==> src/rtl/nfc_acg_arbiter.sv <==
// nfc_acg_arbiter: round-robin arbiter sharing one ACG bus among NAND command modules
module nfc_acg_arbiter #(
  parameter int NumberOfReq   = 4,
  parameter int IndexWidth    = 2,
  parameter int NumberOfWays  = 4,
  parameter int TimeoutCycles = 0
) (
  input  logic                                iSystemClock,
  input  logic                                iReset,
  input  logic [NumberOfReq-1:0]              iReq,
  input  logic [NumberOfReq-1:0]              iReqLastStep,
  output logic [NumberOfReq-1:0]              oGrant,
  output logic [IndexWidth-1:0]               oGrantIndex,
  output logic                                oBusy,
  output logic                                oTimeout,
  input  logic [8*NumberOfReq-1:0]            iReqACG_Command,
  input  logic [3*NumberOfReq-1:0]            iReqACG_CommandOption,
  input  logic [NumberOfWays*NumberOfReq-1:0] iReqACG_TargetWay,
  input  logic [16*NumberOfReq-1:0]           iReqACG_NumOfData,
  input  logic [NumberOfReq-1:0]              iReqACG_CASelect,
  input  logic [40*NumberOfReq-1:0]           iReqACG_CAData,
  output logic [8*NumberOfReq-1:0]            oReqACG_Ready,
  output logic [8*NumberOfReq-1:0]            oReqACG_LastStep,
  output logic [7:0]                          oACG_Command,
  output logic [2:0]                          oACG_CommandOption,
  output logic [NumberOfWays-1:0]             oACG_TargetWay,
  output logic [15:0]                         oACG_NumOfData,
  output logic                                oACG_CASelect,
  output logic [39:0]                         oACG_CAData,
  input  logic [7:0]                          iACG_Ready,
  input  logic [7:0]                          iACG_LastStep
);
  typedef enum logic [1:0] {IDLE, GRANT, RELEASE} stateType;
  stateType state, stateNext;
  logic [IndexWidth-1:0] rrPointer, pick, probe;
  logic found, lastStep, aborted, watchdog, releaseNow;
  logic [31:0] holdCount;
  // round-robin search starting just after the last served requester
  always_comb begin
    found = 1'b0;
    pick = '0;
    probe = '0;
    for (int k = 1; k <= NumberOfReq; k++) begin
      probe = IndexWidth'((int'(rrPointer) + k) % NumberOfReq);
      if (!found && iReq[probe]) begin
        found = 1'b1;
        pick = probe;
      end
    end
  end
  // next state and release causes; a watchdog release only counts when nothing else ended the grant
  always_comb begin
    lastStep = iReqLastStep[oGrantIndex];
    aborted = !iReq[oGrantIndex];
    watchdog = (TimeoutCycles != 0) && (holdCount == 32'(TimeoutCycles - 1));
    releaseNow = lastStep || aborted || watchdog;
    stateNext = (state == IDLE) ? (found ? GRANT : IDLE) : (state == GRANT) ? (releaseNow ? RELEASE : GRANT) : IDLE;
    oTimeout = (state == GRANT) && watchdog && !lastStep && !aborted;
  end
  // state register
  always_ff @(posedge iSystemClock) begin
    state <= iReset ? IDLE : stateNext;
  end
  // grant, pointer and saturating hold counter
  always_ff @(posedge iSystemClock) begin
    if (iReset) begin
      oGrant <= '0;
      oGrantIndex <= '0;
      oBusy <= 1'b0;
      rrPointer <= IndexWidth'(NumberOfReq - 1);
      holdCount <= '0;
    end else begin
      if (state == IDLE && found) begin
        oGrant <= NumberOfReq'(1) << pick;
        oGrantIndex <= pick;
        oBusy <= 1'b1;
      end
      if (state == GRANT && stateNext == RELEASE) begin
        oGrant <= '0;
        oBusy <= 1'b0;
      end
      if (state == RELEASE) rrPointer <= oGrantIndex;
      holdCount <= (state == GRANT) ? holdCount + {31'd0, holdCount != '1} : '0;
    end
  end
  // steer the granted requester to the ACG and the ACG feedback back to it alone
  always_comb begin
    oACG_Command = 8'h00;
    oACG_CommandOption = 3'h0;
    oACG_TargetWay = '0;
    oACG_NumOfData = 16'h0000;
    oACG_CASelect = 1'b1;
    oACG_CAData = 40'h0;
    oReqACG_Ready = '0;
    oReqACG_LastStep = '0;
    if (oBusy) begin
      oACG_Command = iReqACG_Command[8*oGrantIndex +: 8];
      oACG_CommandOption = iReqACG_CommandOption[3*oGrantIndex +: 3];
      oACG_TargetWay = iReqACG_TargetWay[NumberOfWays*oGrantIndex +: NumberOfWays];
      oACG_NumOfData = iReqACG_NumOfData[16*oGrantIndex +: 16];
      oACG_CASelect = iReqACG_CASelect[oGrantIndex];
      oACG_CAData = iReqACG_CAData[40*oGrantIndex +: 40];
      oReqACG_Ready[8*oGrantIndex +: 8] = iACG_Ready;
      oReqACG_LastStep[8*oGrantIndex +: 8] = iACG_LastStep;
    end
  end
endmodule

==> config.mk <==
export PLATFORM = asap7
export DESIGN_NAME = nfc_acg_arbiter
export DESIGN_NICKNAME = d
export VERILOG_FILES = /design/src/rtl/nfc_acg_arbiter.sv
export SDC_FILE = /design/constraint.sdc
export NUM_CORES = 1
export LEC_CHECK = 0
export BUFFER_PORTS_ARGS = -buffer_cell BUFx2_ASAP7_75t_R
export CORE_AREA = 1 1 14.7 14.9
export CORNER = TC
export DETAILED_ROUTE_END_ITERATION = 8
export DIE_AREA = 0 0 15.7 15.9
export GPL_TIMING_DRIVEN = 0
export PLACE_DENSITY = 0.75
export RECOVER_POWER = 50
export SLEW_MARGIN = 25
export SYNTH_ARGS = -nofsm -noshare
export SYNTH_HDL_FRONTEND = slang
export SYNTH_SLANG_ARGS = --single-unit
==> constraint.sdc <==
# times in ps, capacitances in fF
create_clock -name iSystemClock -period 228 [get_ports iSystemClock]
set_input_delay 45.6 -clock iSystemClock [delete_from_list [all_inputs] [get_ports iSystemClock]]
set_output_delay 45.6 -clock iSystemClock [all_outputs]
set_load 2 [all_outputs]
==> flow_summary.toml, run 1 <==
[outcome]
run_status = "finished with violations"
violations = "negative setup slack"

[setup_path]
critPathRequiredTime_ps = 182
cp_max_fo = 6
start_kind = "flip-flop"
worst_ep_arrival_time_ps = 299
crit_path_end_kind = "output port"
worst-setup-path-type = "flip-flop to output port"

[placed_design]
gp_congestion = 0.626
dpl-instance-area_sq_um = 99.1
dp_hpwl_mm = 2.49
placement.io_buffers = 456

[power_and_ir_drop]
p_sw_share_pct = 36.5
p_comb_share_pct = 89.1
intPower_mw = 0.686
p_clk_share_pct = 4.3
ir_drop_mv = 2.67
power_leakage_nw = 147
p_seq_share_pct = 6.5
switchingPower_mw = 0.395
power-per-cell-area_nw_per_um2 = 9210
finalPower_mw = 1.08

[logic_synthesis]
synthTopCellsByArea = "AND2x2 (28%), AO21x1 (21%), OA211x2 (14%), OR2x2 (10%), BUFx2 (5.9%)"
ys_warn_count = 1
syn-cell-area_sq_um = 62.2
ys_ff_latch = 11
yosysSeqAreaShare_pct = 5.15
ys_types = 26
avgSynthCellArea_sq_um = 0.0944
syn_nets = 973
yosys.area.top_type = "AND2x2"
synth.top_cell.area_share_pct = 28.0
syn_inst = 659

[timing]
finalHoldViolCount = 0
finalClockSkew_ps = 1.84
finalWorstSetupSlack_ps = -117
rsz0062_at_grt = "yes"
slew_headroom_pct = 78.5
setup-violations-final = 146
max_freq_mhz = 2900
worst_slew_pin_slew_ps = 68.9
fin_crit_ps = 345
drv_slew = 0
hold_ws_ps = 18.7
period_share_pct = 151

[global_route]
grt_pass1_vias = 7982
groute.usage.overall_pct = 14.0
grt_pass1_wl_mm = 4.38
grt_max_degree = 11
grt_overflow = 0

[clock_tree]
cts_max_level = 1
cts_tree = "built"
clock-sinks = 11
numCtsBuffers = 3
clk_path_buf_depth = 2
root_buffer = "BUFx4"
clk_latency_ps = 48
clkTransAtPathRegs_ps = 15
ctsHoldBuffers = 0

[final_layout]
drive_above_1_share_pct = 80.0
num_antenna_cells = 0
finalNetCount = 1472
layout_commonest_cell = "BUFx2"
fin_area_sq_um = 117
mostFrequentLayoutCells = "BUFx2 (357), AND2x2 (157), AO21x1 (149), BUFx6f (93), BUFx3 (82)"
area_delta_synth_final_pct = 88.5
fin_util_pct = 62.4

[die]
start_util_pct = 33.1
row_count = 51
ioPinCount = 458
die_h_um = 15.9
die_w_um = 15.7
die_area_sq_um = 250
coreArea_sq_um = 188

[routing]
wl_per_cell_um = 2.51
drt_iter0_drc = 176
drc = 0
firstDrtPassIters = 4
wirelength_mm = 3.16
antenna_left = 0
via_per_inst = 6.82
vias = 8582

[flow_run]
cap_viol_max_count = 0

[min_path]
hold_path.class = "input port to flip-flop"
cells in the mapped netlist, drive strengths merged:
| cell type | count |
|---|---|
| AO221 | 3 |
| OR3 | 8 |
| OA31 | 1 |
| AO22 | 1 |
| OR4 | 1 |
| NAND2 | 4 |
| OR2 | 72 |
| OA21 | 6 |
| AOI21 | 2 |
| NOR2 | 2 |
| AND3 | 36 |
| AND2 | 199 |
| AOI221 | 1 |
| NOR3 | 2 |
| BUF | 68 |
| AO21 | 149 |
| INV | 16 |
| DFFHQN | 11 |
| TIELO | 1 |
| OA211 | 74 |
| NAND3 | 1 |
| AND4 | 1 |
final cells by class:
class | count | area [sq um]
buffer | 68 | 10.3
inverter | 16 | 0.773
fill | 1037 | 70.8
timing repair buffer | 494 | 44.4
tie | 1 | 0.0437
multi-input combinational | 563 | 55.3
sequential | 11 | 3.21
tap | 102 | 2.97
clock buffer | 4 | 0.379
layer usage:
metal  global-route usage [%]  part of all wire [%]  wire (um)  up-vias
M7                          0                     0          0        -
M4                       6.23                    16        516      284
M3                       24.4                    40       1250      883
M2                       31.0                    33       1040     4158
M1                          -                     -          -     3257
M5                       7.35                    11        342        0
M6                          0                     0          0        0
state kept, by name, indices dropped and copies added, names as in the netlist:
register,count
oGrantIndex,2
state,2
rrPointer,2
oBusy,1
oGrant,4
power groups by stage:
stage	clock network, mW	registers [mW]	logic, mW
2_1_floorplan	0	0.0723	0.510
3_3_place_gp	0	0.0730	0.735
6_report	0.0468	0.0706	0.963
4_1_cts	0.0465	0.0705	0.880
3_5_place_dp	0	0.0731	0.738
5_1_grt	0.0481	0.0709	0.994
worst paths after layout:
path                            to  slack, ps            from  cells after the start
max          oACG_CommandOption[0]       -117  oGrantIndex[0]                      8
min                       state[1]         19          iReset                      2
max reg2reg              oGrant[2]        -38  oGrantIndex[0]                      8
min reg2reg               state[0]         82        state[1]                      2
repair_timing:
item                                    in CTS  in global routing
endpoints found under the setup margin     145                146
resized for setup                          259                131
gates cloned                                11                  2
pin swaps                                   28                 40
setup buffers                               18                  9
through the flow:
| stage | cells | setup WS [ps] | setup TNS [ps] |
|---|---|---|---|
| after floorplan | 659 | -28.1 | -2140 |
| after global placement | 1217 | -69.8 | -7089 |
| after detailed placement | 1217 | -70.2 | -7194 |
| after CTS | 1250 | -113 | -13430 |
| after global routing | 1259 | -124 | -14875 |
| final | 1259 | -117 | -13781 |
logic make-up (layout without fill, tap and decap cells):
kind of cell,count (synthesis),count (layout),synth area share [%]
compound gates,237,237,37.8
other cells,1,1,0.0703
simple gates,326,326,46.4
buf+inv,84,582,10.6
flops,11,11,5.15
worst max-delay path, stage by stage (launching register included):
cell      delay, ps
DFFHQNx1         55
BUFx3            30
BUFx12f          24
BUFx12f          21
AND2x4           17
AO21x1           21
OR2x2            22
OA211x2          38
BUFx6f           19
Note: power is estimated with default switching activity, not from simulation.
==> inputs of run 2 (changes only) <==
BUFFER_PORTS_ARGS = unset   (was -buffer_cell BUFx2_ASAP7_75t_R)
CORE_AREA = 1 1 14.8 15   (was 1 1 14.7 14.9)
DIE_AREA = 0 0 15.8 16   (was 0 0 15.7 15.9)
DONT_BUFFER_PORTS = 1   (was unset)
PLACE_DENSITY = unset   (was 0.75)
==> flow_summary.toml, run 2 (synthesis results as in run 1) <==
[outcome]
run_status = "finished with violations"
violations = "negative setup slack"

[clock_tree]
clk_path_buf_depth = 2
clock-sinks = 11
clkTransAtPathRegs_ps = 16
cts_tree = "built"
clk_latency_ps = 48
root_buffer = "BUFx4"
numCtsBuffers = 3
cts_max_level = 1

[setup_path]
cp_max_fo = 10
crit_path_end_kind = "output port"
worst-setup-path-type = "flip-flop to output port"
critPathRequiredTime_ps = 182
start_kind = "flip-flop"
worst_ep_arrival_time_ps = 284

[final_layout]
fill_cells = 1015
finalNetCount = 1004
num_antenna_cells = 0
layout_commonest_cell = "AND2x2"
drive_above_1_share_pct = 67.5
mostFrequentLayoutCells = "AND2x2 (179), AO21x1 (149), OA211x2 (74), OR2x2 (72)"
fin_cells = 791
area_delta_synth_final_pct = 17.6
fin_util_pct = 38.6
largest_register_ff_count = 4
regMostFlops = "oGrant"

[timing]
drv_slew = 0
rsz0062_at_grt = "yes"
finalHoldViolCount = 0
max_freq_mhz = 3030
worst_slew_pin_slew_ps = 68.7
finalClockSkew_ps = 1.57
finalWorstSetupSlack_ps = -102
setup-violations-final = 145
fin_crit_ps = 330
period_share_pct = 145
slew_headroom_pct = 78.5

[routing]
wl_per_cell_um = 3.53
antenna_left = 0
drc = 0
drt_iter0_drc = 173
firstDrtPassIters = 4
vias = 6577
wirelength_mm = 2.79
via_per_inst = 8.31

[placed_design]
placement.io_buffers = 0
dp_hpwl_mm = 2.25
placed_cells = 761
gp_congestion = 0.612

[power_and_ir_drop]
power-per-cell-area_nw_per_um2 = 10800
power_leakage_nw = 80.5
ir_drop_mv = 2.16

[flow_run]
cap_viol_max_count = 0

[min_path]
hold_path.class = "input port to flip-flop"

[die]
start_util_pct = 32.8
row_count = 51
coreArea_sq_um = 190
die_w_um = 15.8
die_area_sq_um = 253
ioPinCount = 458
die_h_um = 16

[global_route]
grt_max_degree = 11
grt_pass1_vias = 5959
grt_overflow = 0
groute.usage.overall_pct = 12.0
grt_pass1_wl_mm = 3.77
## run 2: cell types whose count changed in the layout (fill, tap and decap cells not counted)
cell | previous run | this run
BUFx12f | 30 | 12
INVx4 | 1 | 0
AND2x2 | 157 | 179
AND2x4 | 42 | 20
BUFx6f | 93 | 28
BUFx3 | 82 | 16
AND3x1 | 33 | 25
BUFx4 | 3 | 5
AND3x2 | 0 | 9
AND3x4 | 3 | 2
BUFx2 | 357 | 28
INVx1 | 13 | 14
BUFx4f | 1 | 9
## run 2: report_power, final
part / total (mW) / internal [mW] / leakage [nW] / switching (mW)
clock: 0.0475 / 0.0279 / 0.426 / 0.0196
combinational: 0.674 / 0.369 / 77.6 / 0.305
sequential: 0.0710 / 0.0661 / 2.45 / 0.00496
total: 0.793 / 0.463 / 80.5 / 0.330
## run 2: repair_timing
item	4_1_cts	5_1_grt
setup buffers	5	10
gates cloned	5	5
pin swaps	1	14
hold buffers	1	0
endpoints found under the hold margin	2	0
gates resized for setup	58	56
setup endpoints to repair	145	144
## run 2: cell type report
type                       count  area, sq um  share of cell area (%)
tie                            1       0.0437                  0.0598
clock buffer                   4        0.379                   0.518
buffer                        68         8.31                    11.4
multi-input combinational    563         54.0                    73.8
sequential                    11         3.21                    4.38
timing repair buffer          26         3.54                    4.84
tap                          102         2.97                    4.06
inverter                      16        0.729                   0.996
## run 2: per-stage QoR
step	power (mW)	worst slack (ps)	area [sq um]	hold WS, ps	TNS (ps)
global placement	0.651	-53.0	65.9	46.0	-5040
CTS	0.737	-103	69.1	1.02	-11791
floorplan	0.582	-28.1	62.9	45.3	-2140
finish	0.793	-102	73.2	1.02	-11929
global route	0.820	-111	73.2	1.10	-13197
detailed placement	0.653	-53.3	65.9	46.1	-5204
## run 2: metal layers
layer	GRT usage (%)	up-vias	wire [um]
M3	20.0	810	1060
M6	0	0	0
M2	24.5	3150	907
M4	8.69	296	541
M1	-	2321	-
M7	0	-	0
M5	6.42	0	290
## run 2: critical path, cell delays in order, from the launching register on
cell and delay, ps:
DFFHQNx1 67, BUFx3 37, BUFx6f 24, AND2x2 22, AO21x1 22, OR2x2 22
OA211x2 40
## run 2: path summary, 6_finish.rpt
path                       start               to  slack [ps]  cells past startpoint
setup / recovery  oGrantIndex[0]  oACG_CAData[24]        -102                      6
hold / removal            iReset     rrPointer[0]           1                      1
setup reg to reg  oGrantIndex[0]        oGrant[2]         -62                      9
hold reg to reg         state[1]         state[0]          82                      2
==> inputs of run 3 (changes only) <==
CORE_AREA = 1 1 14.6 14.8   (was 1 1 14.8 15)
DIE_AREA = 0 0 15.6 15.8   (was 0 0 15.8 16)
==> flow_summary.toml, run 3 (synthesis results as in run 1) <==
[outcome]
run_status = "finished with violations"
violations = "negative setup slack"

[setup_path]
crit_slowest_cell = "DFFHQNx1"
cpPeakStageDelay_ps = 67
worst_ep_arrival_time_ps = 282
start_kind = "flip-flop"
worst-setup-path-type = "flip-flop to output port"
critical_path_buf_inv_count = 2
crit_chain = "BUFx3, BUFx6f, AND2x2, AO21x1, OR2x2, OA211x2"
crit_path_end_kind = "output port"
critPathRequiredTime_ps = 182
cp_max_fo = 10
cp_top_family = "flip-flops"

[routing]
antenna_left = 0
drt_iter0_drc = 163
wl_per_cell_um = 3.56
vias = 6508
firstDrtPassIters = 4
wirelength_mm = 2.77
drc = 0
via_per_inst = 8.35

[clock_tree]
cts_max_level = 1
root_buffer = "BUFx4"
clk_latency_ps = 48
clk_path_buf_depth = 2
clkTransAtPathRegs_ps = 16
numCtsBuffers = 3
clock-sinks = 11
cts_tree = "built"

[final_layout]
fin_area_sq_um = 70.3
fin_util_pct = 38.4
mostFrequentLayoutCells = "AND2x2 (196), AO21x1 (149), OA211x2 (74), OR2x2 (72), BUFx2 (31)"
area_delta_synth_final_pct = 12.9
fin_cells = 779
num_antenna_cells = 0
drive_above_1_share_pct = 68.2
largest_register_ff_count = 4
regMostFlops = "oGrant"
layout_commonest_cell = "AND2x2"
finalNetCount = 994
fill_cells = 994

[power_and_ir_drop]
power-per-cell-area_nw_per_um2 = 10700
power_leakage_nw = 75.0
finalPower_mw = 0.753
ir_drop_mv = 2.99

[die]
row_count = 50
die_area_sq_um = 246
die_h_um = 15.8
start_util_pct = 34.0
die_w_um = 15.6
coreArea_sq_um = 183
ioPinCount = 458

[global_route]
groute.usage.overall_pct = 12.4
grt_overflow = 0
grt_max_degree = 11
grt_pass1_wl_mm = 3.81
grt_pass1_vias = 6065

[placed_design]
placed_cells = 759
dpl-instance-area_sq_um = 65.8
gp_congestion = 0.567
pre_cts_ws_ps = -58.4
placement.io_buffers = 0
dp_hpwl_mm = 2.28

[timing]
finalClockSkew_ps = 0.600
drv_slew = 0
slew_headroom_pct = 78.9
finalWorstSetupSlack_ps = -99.4
setup-violations-final = 145
max_freq_mhz = 3050
rsz0062_at_grt = "yes"
fin_crit_ps = 327
worst_slew_pin_slew_ps = 67.6
period_share_pct = 144
finalHoldViolCount = 0

[flow_run]
cap_viol_max_count = 0

[min_path]
hold_path.class = "input port to flip-flop"
==> run 3: changes by cell type in the layout (fill, tap and decap cells not counted), moves of 3 or more <==
cell | previous run | this run
AND3x2 | 9 | 17
AND2x4 | 20 | 3
AND2x2 | 179 | 196
BUFx12f | 12 | 7
BUFx4f | 9 | 4
BUFx2 | 28 | 31
AND3x1 | 25 | 17
==> run 3: path summary, 6_finish.rpt <==
path	cells past startpoint	endpoint	startpoint	slack [ps]
max	6	oACG_CAData[14]	oGrantIndex[0]	-99
min	2	oGrantIndex[1]	iReset	11
max reg2reg	8	oGrant[2]	oGrantIndex[0]	-51
min reg2reg	2	state[0]	state[1]	83
==> run 3: cell type report <==
cell class,count,area (sq um),share of cell area (%)
tie,1,0.0437,0.0622
sequential,11,3.21,4.56
timing repair buffer,16,1.82,2.59
clock buffer,4,0.379,0.539
multi-input combinational,563,53.1,75.6
tap,100,2.92,4.15
buffer,68,8.06,11.5
inverter,16,0.729,1.04
==> run 3: worst register-to-register path: stages (launching register included) <==
cell,delay (ps)
DFFHQNx1,68
INVx2,20
BUFx6f,29
BUFx3,24
BUFx6f,16
OR3x1,28
AOI21x1,18
OA31x2,38
OA211x2,29
==> run 3: per-layer routing <==
layer	up-vias	global-route usage [%]	wire (um)
M7	-	0	0
M6	0	0	0
M4	263	8.41	535
M1	2301	-	-
M2	3155	26.3	916
M5	0	5.71	285
M3	789	21.3	1040
==> run 3: power breakdown <==
part,switching [mW],internal (mW),leakage [nW]
Sequential,0.00514,0.0660,2.45
Clock,0.0204,0.0279,0.426
Combinational,0.292,0.341,72.2
Total,0.317,0.435,75.0
==> run 3: metrics by stage <==
stage	TNS (ps)	hold slack [ps]
after floorplan	-2140	45.3
after global placement	-5444	46.3
after detailed placement	-5457	46.4
after CTS	-11606	0.628
after global routing	-12954	11.5
final	-11529	11.3
==> run 3: repair_timing <==
item,CTS,global route
endpoints found under the hold margin,1,1
gates cloned,3,1
hold buffers,2,1
pin swaps,2,0
setup buffers,8,1
endpoints found under the setup margin,144,145
resized for setup,69,21
